File: src/rtl/rom_mac_sequencer.sv
// rom_mac_sequencer: walks two ROM address runs in lockstep and
// accumulates the ROM product output into a sum-of-products result.
module rom_mac_sequencer #(
   parameter int DATA_WIDTH = 4,
   parameter int ADDR_WIDTH = 6,
   parameter int ACC_WIDTH  = 10
) (
   input  logic                  clk,
   input  logic                  rst_n,
   input  logic                  start,
   input  logic                  abort,
   input  logic [ADDR_WIDTH-1:0] base_a,
   input  logic [ADDR_WIDTH-1:0] base_b,
   input  logic [ADDR_WIDTH:0]   len,
   input  logic [DATA_WIDTH-1:0] rom_prod,
   output logic [ADDR_WIDTH-1:0] rom_addr_1,
   output logic [ADDR_WIDTH-1:0] rom_addr_2,
   output logic                  busy,
   output logic                  done,
   output logic [ACC_WIDTH-1:0]  result,
   output logic                  overflow
);

   typedef enum logic [1:0] {
      IDLE,
      RUN,
      DONE
   } state_t;

   state_t                state, state_nx;
   logic [ADDR_WIDTH-1:0] addr1_nx, addr2_nx;
   logic [ADDR_WIDTH:0]   cnt, cnt_nx;
   logic [ACC_WIDTH-1:0]  acc, acc_nx;
   logic [ACC_WIDTH-1:0]  result_nx;
   logic                  ovf, ovf_nx;
   logic                  overflow_nx;
   logic [ACC_WIDTH:0]    sum;

   // Extra top bit of the sum is the carry out of the accumulator.
   assign sum = {1'b0, acc}
              + {{(ACC_WIDTH + 1 - DATA_WIDTH){1'b0}}, rom_prod};

   assign busy = (state != IDLE);
   assign done = (state == DONE);

   // State and datapath registers.
   always_ff @(posedge clk or negedge rst_n) begin
      if (!rst_n) begin
         state      <= IDLE;
         rom_addr_1 <= '0;
         rom_addr_2 <= '0;
         cnt        <= '0;
         acc        <= '0;
         ovf        <= 1'b0;
         result     <= '0;
         overflow   <= 1'b0;
      end else begin
         state      <= state_nx;
         rom_addr_1 <= addr1_nx;
         rom_addr_2 <= addr2_nx;
         cnt        <= cnt_nx;
         acc        <= acc_nx;
         ovf        <= ovf_nx;
         result     <= result_nx;
         overflow   <= overflow_nx;
      end
   end

   // Next-state and next-datapath logic; everything holds by default.
   always_comb begin
      state_nx    = state;
      addr1_nx    = rom_addr_1;
      addr2_nx    = rom_addr_2;
      cnt_nx      = cnt;
      acc_nx      = acc;
      ovf_nx      = ovf;
      result_nx   = result;
      overflow_nx = overflow;
      unique case (state)
         IDLE: begin
            if (start) begin
               acc_nx = '0;
               ovf_nx = 1'b0;
               if (len == '0) begin
                  result_nx   = '0;
                  overflow_nx = 1'b0;
                  state_nx    = DONE;
               end else begin
                  addr1_nx = base_a;
                  addr2_nx = base_b;
                  cnt_nx   = len;
                  state_nx = RUN;
               end
            end
         end
         RUN: begin
            if (abort) begin
               state_nx = IDLE;
            end else begin
               acc_nx   = sum[ACC_WIDTH-1:0];
               ovf_nx   = ovf | sum[ACC_WIDTH];
               addr1_nx = rom_addr_1 + 1'b1;
               addr2_nx = rom_addr_2 + 1'b1;
               cnt_nx   = cnt - 1'b1;
               if (cnt == {{ADDR_WIDTH{1'b0}}, 1'b1}) begin
                  result_nx   = acc_nx;
                  overflow_nx = ovf_nx;
                  state_nx    = DONE;
               end
            end
         end
         DONE: begin
            state_nx = IDLE;
         end
         default: begin
            state_nx = IDLE;
         end
      endcase
   end

endmodule

File: config.mk
export PLATFORM = ihp-sg13g2
export DESIGN_NAME = rom_mac_sequencer
export DESIGN_NICKNAME = d
export VERILOG_FILES = /design/src/rtl/rom_mac_sequencer.sv
export SDC_FILE = /design/constraint.sdc
export NUM_CORES = 1
export LEC_CHECK = 0
export BUFFER_PORTS_ARGS = -buffer_cell sg13g2_buf_2
export CORE_ASPECT_RATIO = 0.75
export CORE_UTILIZATION = 50
export DETAILED_ROUTE_END_ITERATION = 10
export PLACE_DENSITY_LB_ADDON = 0.2
export SYNTH_ARGS = -nofsm -noshare
export SYNTH_HDL_FRONTEND = slang
export SYNTH_SLANG_ARGS = --single-unit
File: constraint.sdc
create_clock -name clk -period 3.26 [get_ports clk]
set_input_delay 0.652 -clock clk [delete_from_list [all_inputs] [get_ports clk]]
set_output_delay 0.652 -clock clk [all_outputs]
set_load 0.02 [all_outputs]
Yosys cells after proc, flatten, opt, wreduce, memory -nomap -nowiden. Index checks and enable logic that the tools add are counted.

Register bits after elaboration: 43. Input bits: 27. Output and inout port bits: 25. Logic and storage cells: 63.

$add $sub $neg: 4. Eq/ne operators: 9. Multiplexer cells: 33. Bitwise logic cells: 1. Reductions and logical operators: 8.

Operator list (number): $mux W10 (6); $pmux W10 S2 (2); $mux W6 (6); $pmux W6 S2 (2); $mux W7 (3); $pmux W7 S2 (1); $add A6 B1 Y6 const B (2); $add A10 B4 Y11 (1); $ne A2 B2 Y1 const B (5); $mux W2 (4); $eq A7 B1 Y1 const B (1); $logic_not A7 Y1 (1); $sub A7 B1 Y7 const B (1); $mux W1 (6); $reduce_and A5 Y1 (1); $pmux W1 S2 (2); $pmux W2 S2 (1); $reduce_and A4 Y1 (1); $reduce_bool A2 Y1 (2); $ne A3 B3 Y1 const B (1); $reduce_and A3 Y1 (1); $eq A2 B1 Y1 const B (1); $eq A2 B2 Y1 const B (1); $logic_not A2 Y1 (1); other kinds (2) (2).

Logic depth before layout (Yosys ltp). Gate-level depths: netlist (run 1).

Word-level depth: 5. Depth in mapped cells: 7.

Worst setup path after synthesis (run 1). OpenSTA, ideal clock, no wires.

Path kind: input to register. Start: input port len[2]. End: register result[6]. Setup time: 0.127 ns. Data arrival time: 1.474 ns. Data required time: 3.133 ns. Setup slack: 1.659 ns. Stages on the path: 7. Path buffers: 1. Path through: nor4_1 > nand2_1 > a221oi_1 > buf_2 > nand3_1 > mux2_1 > o21ai_1.

Cells in the longest elaborated chain, start to end: 3.

Ends and longest elaborated chain: start, declared (line 14) `input logic [ADDR_WIDTH:0] len,`; $logic_not A7 Y1 (line 84) `if (len == '0) begin`; $ne A2 B2 Y1 (no source line); $reduce_and A5 Y1 (no source line); end signal, assigned (line 64) `result <= result_nx;`; end, declared (line 20) `output logic [ACC_WIDTH-1:0] result,`.

Every way passes these cells. A chain may end at the register's enable or synchronous reset.

Worst setup path after layout (run 1).
Start: input port len[2]. End: register result[4].

The elaborated chain is that of the path after synthesis.

==> reports/results.tsv, run 1 <==
metric	value	unit
Yosys reg bits	43	
postcts setup bufs	0	
minimum clock period	1.87	ns
Max Cap Viol	0	
core area	8570	um2
crit end category	flop	
Clock Skew	0.00495	ns
Final Hold Viols	0	
FF-to-FF Start	cnt[2]$_DFFE_PN0P_	
overall power	1.77	mW
yosys synthesis warning count	1	
r2r setup slk	1.61	ns
Syn Area/Cell	15.5	um2
cell family with most CP delay	compound AO/OA/AOI/OAI gates	
GRT busiest layer	Metal2	
vias in the first global route	2325	
HP Start	result[5]$_DFFE_PN0P_	
Routed Antenna Nets	0	
Post-layout nets	383	
RSZ-0062 raised after global routing	false	
# IOs	52	
PwrDens	349	nW/um2
Crit path buffers/inverters	1	
hold endpoint	result[5]$_DFFE_PN0P_	
n_diodes	0	
max-fanout violation count	0	
post-synthesis sequential area ratio	47.9	%
largest net degree at the start of global routing	9	
detailed-route via count	2263	
reg-to-reg endpoint	result[4]$_DFFE_PN0P_	
reg2reg path depth	5	
First DRT Iteration DRCs	95	
max incr delay on CP	0.50	ns
Final Cell Area	5070	um2
Arr. time, crit path	1.95	ns
count of different cell masters after synthesis	32	
number of vias per cell	6.30	
setup_tns	0	ns
CP Class	input port to flop	
Longest Clk Path Bufs	2	
Worst-Skew Late Latency	0.23	ns
top_reg_cell synth	dfrbpq_1	
status	complete, no violations	
slowest CP cell	a221oi_1	
Worst Path Max Fanout	7	
TAP cells	0	
H-tree levels	3	
worst relative slew slack	78.4	%
Leak	237	nW
worst hold path depth	2	
Die Span X	143	um
area fraction of the dominant cell type after synthesis	47.9	%
Worst Tran Pin Value	0.541	ns
CTS resizes	0	
CP required	3.35	ns
row cnt	21	
Hold-fix buffers, CTS	0	
most used cell, CP	nand2_1	
synthesized net count	311	
GR Layer Usage Metal2	16.8	%
TritonCTS Sinks	43	
fin. max-slew vios	0	
Area Overhead vs Synth	15.3	%
initial antenna violation count	0	
CTS buffer count	9	
full die area	16700	um2
Hold Crit Class	flop to flop	
Remaining DRCs	0	
gpl congestion	0.499	
chip height	116	um
Metal3 global-route usage	13.4	%
worst-path cell chain	buf_2, nor4_1, nand2_1, a221oi_1, nand2_1, o21ai_1	
Worst VDD drop	6.55	mV
TritonRoute pass-1 iters	4	
grt total ovfl	0	
area leader, netlist	dfrbpq_1	
DR WL/cell	24.7	um
Starting Density	51.3	%
Placed Area	4910	um2
Tot GR Track Use	7.48	%
final WL	8860	um
Netlist Area Pre-Place	4400	um2
CTS tree	built	
I/O Buffers	51	
Commonest cells post-synth	o21ai_1, dfrbpq_1, nor2_1, nand2_1, a21oi_1	
CTS root buffer	buf_4	
Synth Instances	284	
share of cells above drive strength 1	18.7	%
Max Freq	535	MHz
Startpoint Class	input port	
post-DP HPWL	6910	um
global-route wire length before repair	14400	um
Worst-path clk slew	0.04	ns
cell with the most instances after synthesis	o21ai_1	
# setup viols final	0	
final worst path period share	57.4	%
GR Util Metal4	0	%
top cells by area, synth	dfrbpq_1, o21ai_1, a21oi_1	
==> sequential cells by signal, indices dropped and copies added (netlist names) <==
signal,flops
acc,10
result,10
ovf,1
state,2
overflow,1
rom_addr_1,6
cnt,7
rom_addr_2,6
==> how the worst max path moves through the flow <==
stage                start                    end  cells past startpoint
global placement    len[2]  result[3]$_DFFE_PN0P_                      6
floorplan           len[2]  result[6]$_DFFE_PN0P_                      7
detailed placement  len[2]  result[4]$_DFFE_PN0P_                      6
global route        len[2]  result[4]$_DFFE_PN0P_                      6
finish              len[2]  result[4]$_DFFE_PN0P_                      6
CTS                 len[2]  result[4]$_DFFE_PN0P_                      6
==> kinds of logic (layout without fill, tap and decap cells) <==
kind of cell    Yosys count  after routing  share of synthesized area [%]
flops                    43             43                           47.9
compound gates          106            106                           23.8
simple gates             94             94                           19.1
mux                       3              3                           1.28
xor+xnor                 11             11                           3.63
buf+inv                  27            102                           4.33
==> routing by layer <==
metal	routed length, um	vias up
Metal3	4160	32
Metal5	0	-
Metal4	128	0
Metal1	-	1193
Metal2	4570	1038
==> final cells by class <==
type / instances / area (um2)
fillers: 497 / 3500
flip-flops and latches: 43 / 2110
multi-input cells: 214 / 2100
repair buffers: 73 / 622
clock buffers: 9 / 131
inverters: 15 / 81.6
clock inverters: 5 / 27.2
==> cell usage in the layout (no fill, tap or decap) <==
| cell type | Yosys | layout |
|---|---|---|
| or3_1 | 2 | 2 |
| inv_1 | 15 | 20 |
| nand2_1 | 21 | 21 |
| nand2b_1 | 5 | 5 |
| a221oi_1 | 1 | 1 |
| mux2_1 | 2 | 2 |
| xor2_1 | 2 | 2 |
| nor4_1 | 5 | 5 |
| or4_2 | 1 | 1 |
| a21o_1 | 13 | 13 |
| xnor2_1 | 9 | 9 |
| nand2_2 | 1 | 1 |
| nor2_1 | 23 | 23 |
| and2_1 | 3 | 3 |
| a22oi_1 | 10 | 10 |
| buf_1 | 8 | 22 |
| a21oi_2 | 3 | 3 |
| a21oi_1 | 20 | 20 |
| nand3_1 | 9 | 9 |
| nor4_2 | 1 | 1 |
| or4_1 | 2 | 2 |
| nand4_1 | 3 | 3 |
| nand3b_1 | 1 | 1 |
| nor2b_1 | 5 | 5 |
| and3_1 | 2 | 2 |
| nor3_1 | 9 | 9 |
| mux2_2 | 1 | 1 |
| buf_2 | 3 | 51 |
| or2_1 | 1 | 1 |
| dfrbpq_1 | 43 | 43 |
| buf_4 | 0 | 9 |
| o21ai_1 | 59 | 59 |
==> worst min-delay path, delay by kind of cell (launching register included) <==
kind               cells  cell delay [ns]
and+or+nand+nor        1             0.03
AOI/OAI and AO/OA      1             0.04
DFF                    1             0.18
==> power breakdown <==
part           switching (mW)  internal, mW  total (mW)
Clock                   0.121         0.106       0.227
Combinational           0.294         0.188       0.483
Sequential              0.121         0.940        1.06
Total                   0.537          1.23        1.77
==> per-stage QoR <==
stage / cells / utilization, % / setup WS (ns) / hold slack [ns]
finish: 359 / 59.2 / 1.39 / 0.285
global route: 359 / 59.2 / 1.20 / 0.304
CTS: 359 / 59.2 / 1.40 / 0.289
detailed placement: 345 / 57.3 / 1.15 / 0.277
global placement: 345 / 57.3 / 1.20 / 0.272
floorplan: 284 / - / 1.66 / 0.278
Power figures use the tool's default switching activity.
==> run 2: changes to the inputs <==
==> constraint.sdc (replaced) <==
create_clock -name clk -period 1.65 [get_ports clk]
set_input_delay 0.33 -clock clk [delete_from_list [all_inputs] [get_ports clk]]
set_output_delay 0.33 -clock clk [all_outputs]
set_load 0.02 [all_outputs]
==> run 2 against run 1 <==
Compared with the run above: non-clock buffer count grew 7; flip-flop and latch count is the same; largest power group unchanged; clock power grew 99%; final area grew 1.5%; sequential power grew 97%; global-route usage is essentially flat; die area is the same; register-to-register slack lost 1.4 ns; critical path depth is the same.
==> reports/results.tsv, run 2 (same netlist as run 1, synthesis figures left out) <==
metric	value	unit	change
status	complete, no violations		
number of vias per cell	6.17		-2.1%
share of cells above drive strength 1	19.1	%	+0.46 points
PwrDens	682	nW/um2	+95%
grt total ovfl	0		unchanged
overall power	3.51	mW	+98%
final worst path period share	86.6	%	
max incr delay on CP	0.33	ns	-0.17 ns
CTS buffer count	9		unchanged
r2r setup slk	0.22	ns	-1.39 ns
Final Hold Viols	0		unchanged
Placed Area	4990	um2	+1.6%
row cnt	21		unchanged
Metal4 Routed Length	98	um	-23%
Worst-path clk slew	0.04	ns	about the same
CTS resizes	0		unchanged
Area Overhead vs Synth	17.0	%	
cell family with most CP delay	simple AND/OR/NAND/NOR gates		
postcts setup bufs	0		unchanged
DR WL/cell	24.2	um	-2.0%
CTS root buffer	buf_4		
final hold slack	0.285	ns	-0.000277 ns
reg2reg path depth	6		+1
reg-to-reg endpoint	result[6]$_DFFE_PN0P_		
largest net degree at the start of global routing	9		unchanged
worst relative slew slack	82.8	%	+4.3 points
Starting Density	51.3	%	unchanged
n_diodes	0		unchanged
HP Start	result[7]$_DFFE_PN0P_		
Startpoint Class	flop		
Routed Antenna Nets	0		unchanged
minimum clock period	1.43	ns	
CP Class	flop to flop		
RSZ-0062 raised after global routing	false		
Stages on worst setup path	6		unchanged
Metal2 WL	4520	um	-1.0%
FF-to-FF Start	state[0]$_DFFE_PN0P_		
fin. max-slew vios	0		unchanged
slowest CP cell	nor2b_1		
Arr. time, crit path	1.53	ns	-0.42 ns
chip height	116	um	unchanged
First DRT Iteration DRCs	146		+54%
Die Span X	143	um	unchanged
Hold-fix buffers, CTS	0		unchanged
gpl congestion	0.499		about the same
Crit path buffers/inverters	2		+1
crit end category	flop		
commonest non-fill, non-tap cell in the layout	o21ai_1		
worst-path cell chain	nor2b_1, buf_1, buf_1, nand3_1, mux2_1, o21ai_1		
detailed-route via count	2259		-0.18%
Worst-Skew Late Latency	0.24	ns	about the same
TAP cells	0		unchanged
Worst VDD drop	9.92	mV	+52%
most frequent cells in the layout	o21ai_1, buf_2, dfrbpq_1		
Top Registers	acc (10), result (10), cnt (7)		
Worst Tran Pin Value	0.432	ns	-0.109 ns
I/O Buffers	51		unchanged
CTS tree	built		
full die area	16700	um2	unchanged
Longest Clk Path Bufs	2		unchanged
Clock Skew	0.00738	ns	+0.00243 ns
CP endpoint	result[6]$_DFFE_PN0P_		
H-tree levels	3		unchanged
Setup crit start	state[0]$_DFFE_PN0P_		
Final Cell Area	5150	um2	+1.5%
post-DP HPWL	6830	um	-1.1%
# setup viols final	0		unchanged
# IOs	52		unchanged
core area	8570	um2	unchanged
Max Cap Viol	0		unchanged
vias in the first global route	2393		+2.9%
final WL	8850	um	-0.10%
most used cell, CP	buf_1		
CP required	1.75	ns	-1.60 ns
TritonCTS Sinks	43		unchanged
Max Freq	700	MHz	
Post-layout nets	390		+1.8%
setup_tns	0	ns	unchanged
Remaining DRCs	0		unchanged
TritonRoute pass-1 iters	4		unchanged
Tot GR Track Use	7.52	%	+0.036 points
Worst Path Max Fanout	8		+1
Metal3 WL	4230	um	+1.7%
global-route wire length before repair	14500	um	+0.75%
Leak	240	nW	+1.4%
initial antenna violation count	0		unchanged
max-fanout violation count	0		unchanged
Hold Crit Class	flop to flop		
## run 2: cell count changes in the layout (fill, tap and decap cells not counted), sizes merged
cell / change
buf: +7
## run 2: power by group
group	total [mW]	internal [mW]	switching, mW
combinational	0.975	0.388	0.587
clock	0.451	0.209	0.241
sequential	2.09	1.86	0.230
total	3.51	2.45	1.06
## run 2: per-layer routing
layer | vias up | part of all wire [%] | global-route usage, %
Metal3 | 22 | 48 | 13.5
Metal4 | 0 | 1.1 | 0
Metal2 | 1032 | 51 | 16.9
Metal5 | - | 0 | 0
Metal1 | 1205 | - | -
## run 2: tightest hold or removal path, stage by stage (launching register included)
cell and delay (ns):
dfrbpq_1 0.18, nand2_1 0.04, o21ai_1 0.04
## run 2: cell type report
cell class | instances | area [um2]
clock buffer | 9 | 131
clock inverter | 5 | 27.2
fill | 461 | 3430
inverter | 15 | 81.6
multi-input combinational | 214 | 2100
sequential | 43 | 2110
timing repair buffer | 80 | 699
## run 2: worst min path at each step
| stage | to | cells after the start | slack, ns |
|---|---|---|---|
| after detailed placement | result[7]$_DFFE_PN0P_ | 2 | 0.28 |
| after CTS | result[8]$_DFFE_PN0P_ | 2 | 0.29 |
| after floorplan | cnt[5]$_DFFE_PN0P_ | 2 | 0.28 |
| after global placement | result[8]$_DFFE_PN0P_ | 2 | 0.27 |
| after global routing | result[5]$_DFFE_PN0P_ | 1 | 0.29 |
| final | result[7]$_DFFE_PN0P_ | 2 | 0.29 |
## run 2: through the flow
step | setup slack (ns) | instances | util, %
after floorplan | 0.371 | 284 | -
after global placement | 0.147 | 352 | 58.2
after detailed placement | 0.125 | 352 | 58.2
after CTS | 0.215 | 366 | 60.0
after global routing | 0.0755 | 366 | 60.0
final | 0.221 | 366 | 60.0
==> run 3: changes to the inputs <==
--- a/config.mk
+++ b/config.mk
@@ -9,6 +9,7 @@
 export CORE_ASPECT_RATIO = 0.75
 export CORE_UTILIZATION = 50
 export DETAILED_ROUTE_END_ITERATION = 10
+export MAX_ROUTING_LAYER = Metal4
 export PLACE_DENSITY_LB_ADDON = 0.2
 export SYNTH_ARGS = -nofsm -noshare
 export SYNTH_HDL_FRONTEND = slang
==> run 3 against run 2 <==
Compared with the run above: first-iteration DRC count is 11% lower; clock skew is 0.0025 ns lower; clock-buffer cell count is the same; highest routed layer unchanged; largest cell class unchanged; final area did not move; register-to-register slack about the same; via count decreased by 0.35%; worst hold slack about the same.
==> reports/results.tsv, run 3 (same netlist as run 1, synthesis figures left out) <==
metric	value	unit	change
status	complete, no violations		
full die area	16700	um2	unchanged
largest net degree at the start of global routing	9		unchanged
Routed Antenna Nets	0		unchanged
# IOs	52		unchanged
detailed-route via count	2251		-0.35%
Worst-path clk slew	0.04	ns	about the same
post-DP HPWL	6830	um	unchanged
commonest non-fill, non-tap cell in the layout	o21ai_1		
Tot GR Track Use	10.4	%	+2.8 points
initial antenna violation count	0		unchanged
fillers	461		unchanged
Worst VDD drop	9.97	mV	+0.45%
most used cell, CP	buf_1		
max-fanout violation count	0		unchanged
PwrDens	682	nW/um2	about the same
Metal3 WL	4220	um	-0.14%
most frequent cells in the layout	o21ai_1, buf_2, dfrbpq_1		
CTS buffer count	9		unchanged
Top Registers	acc (10), result (10), cnt (7)		
# setup viols final	0		unchanged
I/O Buffers	51		unchanged
core area	8570	um2	unchanged
First DRT Iteration DRCs	130		-11%
H-tree levels	3		unchanged
Metal4 Routed Length	99	um	+1.0%
Startpoint Class	flop		
Worst Tran Pin Value	0.426	ns	-0.00648 ns
Arr. time, crit path	1.53	ns	about the same
global-route wire length before repair	14600	um	+0.25%
TritonRoute pass-1 iters	4		unchanged
Clock Skew	0.00486	ns	-0.00252 ns
Longest Clk Path Bufs	2		unchanged
Hold Crit Class	flop to flop		
max incr delay on CP	0.33	ns	about the same
DR WL/cell	24.1	um	-0.21%
worst relative slew slack	83.0	%	+0.26 points
number of vias per cell	6.15		-0.35%
setup_tns	0	ns	unchanged
overall power	3.51	mW	about the same
Starting Density	51.3	%	unchanged
Worst Path Max Fanout	8		unchanged
CP required	1.75	ns	about the same
TritonCTS Sinks	43		unchanged
fin cells	366		unchanged
gpl congestion	0.618		+24%
Final Hold Viols	0		unchanged
Area Overhead vs Synth	17.0	%	unchanged
n_diodes	0		unchanged
dpl cells	352		unchanged
cell family with most CP delay	simple AND/OR/NAND/NOR gates		
Max Cap Viol	0		unchanged
Remaining DRCs	0		unchanged
CTS tree	built		
fin. max-slew vios	0		unchanged
Crit path buffers/inverters	2		unchanged
slowest CP cell	nor2b_1		
Worst-Skew Late Latency	0.23	ns	about the same
vias in the first global route	2403		+0.42%
Metal2 WL	4510	um	-0.33%
CTS resizes	0		unchanged
postcts setup bufs	0		unchanged
CP Class	flop to flop		
minimum clock period	1.43	ns	-0.00231 ns
grt total ovfl	0		unchanged
final worst path period share	86.5	%	-0.14 points
CTS root buffer	buf_4		
worst-path cell chain	nor2b_1, buf_1, buf_1, nand3_1, mux2_1, o21ai_1		
TAP cells	0		unchanged
Post-layout nets	390		unchanged
Hold-fix buffers, CTS	0		unchanged
Die Span X	143	um	unchanged
RSZ-0062 raised after global routing	false		
Leak	240	nW	unchanged
share of cells above drive strength 1	19.1	%	unchanged
row cnt	21		unchanged
Max Used Layer	Metal4		
chip height	116	um	unchanged
final WL	8830	um	-0.21%
Max Freq	701	MHz	+0.16%
crit end category	flop		
run 3: final timing paths:
check,startpoint,endpoint,slack [ns],depth (start not counted)
setup / recovery,state[0]$_DFFE_PN0P_,result[6]$_DFFE_PN0P_,0.22,6
hold / removal,result[7]$_DFFE_PN0P_,result[7]$_DFFE_PN0P_,0.29,2
setup reg to reg,state[0]$_DFFE_PN0P_,result[6]$_DFFE_PN0P_,0.22,6
hold reg to reg,result[7]$_DFFE_PN0P_,result[7]$_DFFE_PN0P_,0.29,2
max in group asynchronous,rst_n,rom_addr_2[0]$_DFFE_PN0P_,0.88,3
min in group asynchronous,rst_n,result[5]$_DFFE_PN0P_,0.32,1
run 3: cell type report:
| cell class | instances | area [um2] | area share [%] |
|---|---|---|---|
| flip-flops and latches | 43 | 2110 | 40.9 |
| repair buffers | 80 | 699 | 13.6 |
| clock inverters | 5 | 27.2 | 0.529 |
| clock buffers | 9 | 131 | 2.54 |
| multi-input cells | 214 | 2100 | 40.9 |
| inverters | 15 | 81.6 | 1.59 |
run 3: through the flow:
| stage | util (%) | hold slack [ns] | setup WS [ns] | instance area (um2) |
|---|---|---|---|---|
| floorplan | - | 0.278 | 0.371 | 4400 |
| global placement | 58.2 | 0.272 | 0.147 | 4990 |
| detailed placement | 58.2 | 0.277 | 0.125 | 4990 |
| CTS | 60.0 | 0.290 | 0.215 | 5150 |
| global route | 60.0 | 0.291 | 0.0818 | 5150 |
| finish | 60.0 | 0.285 | 0.223 | 5150 |
run 3: layer usage:
| metal | vias up | track usage (%) |
|---|---|---|
| Metal1 | 1205 | - |
| Metal3 | 23 | 13.5 |
| Metal5 | - | - |
| Metal2 | 1023 | 16.8 |
| Metal4 | 0 | 0 |
run 3: worst register-to-register path, stage by stage (launching register included):
cell,delay [ns]
dfrbpq_1,0.26
nor2b_1,0.33
buf_1,0.20
buf_1,0.21
nand3_1,0.13
mux2_1,0.13
o21ai_1,0.04
run 3: power breakdown:
| part | switching [mW] | internal, mW |
|---|---|---|
| Clock | 0.240 | 0.209 |
| Sequential | 0.230 | 1.86 |
| Combinational | 0.587 | 0.388 |
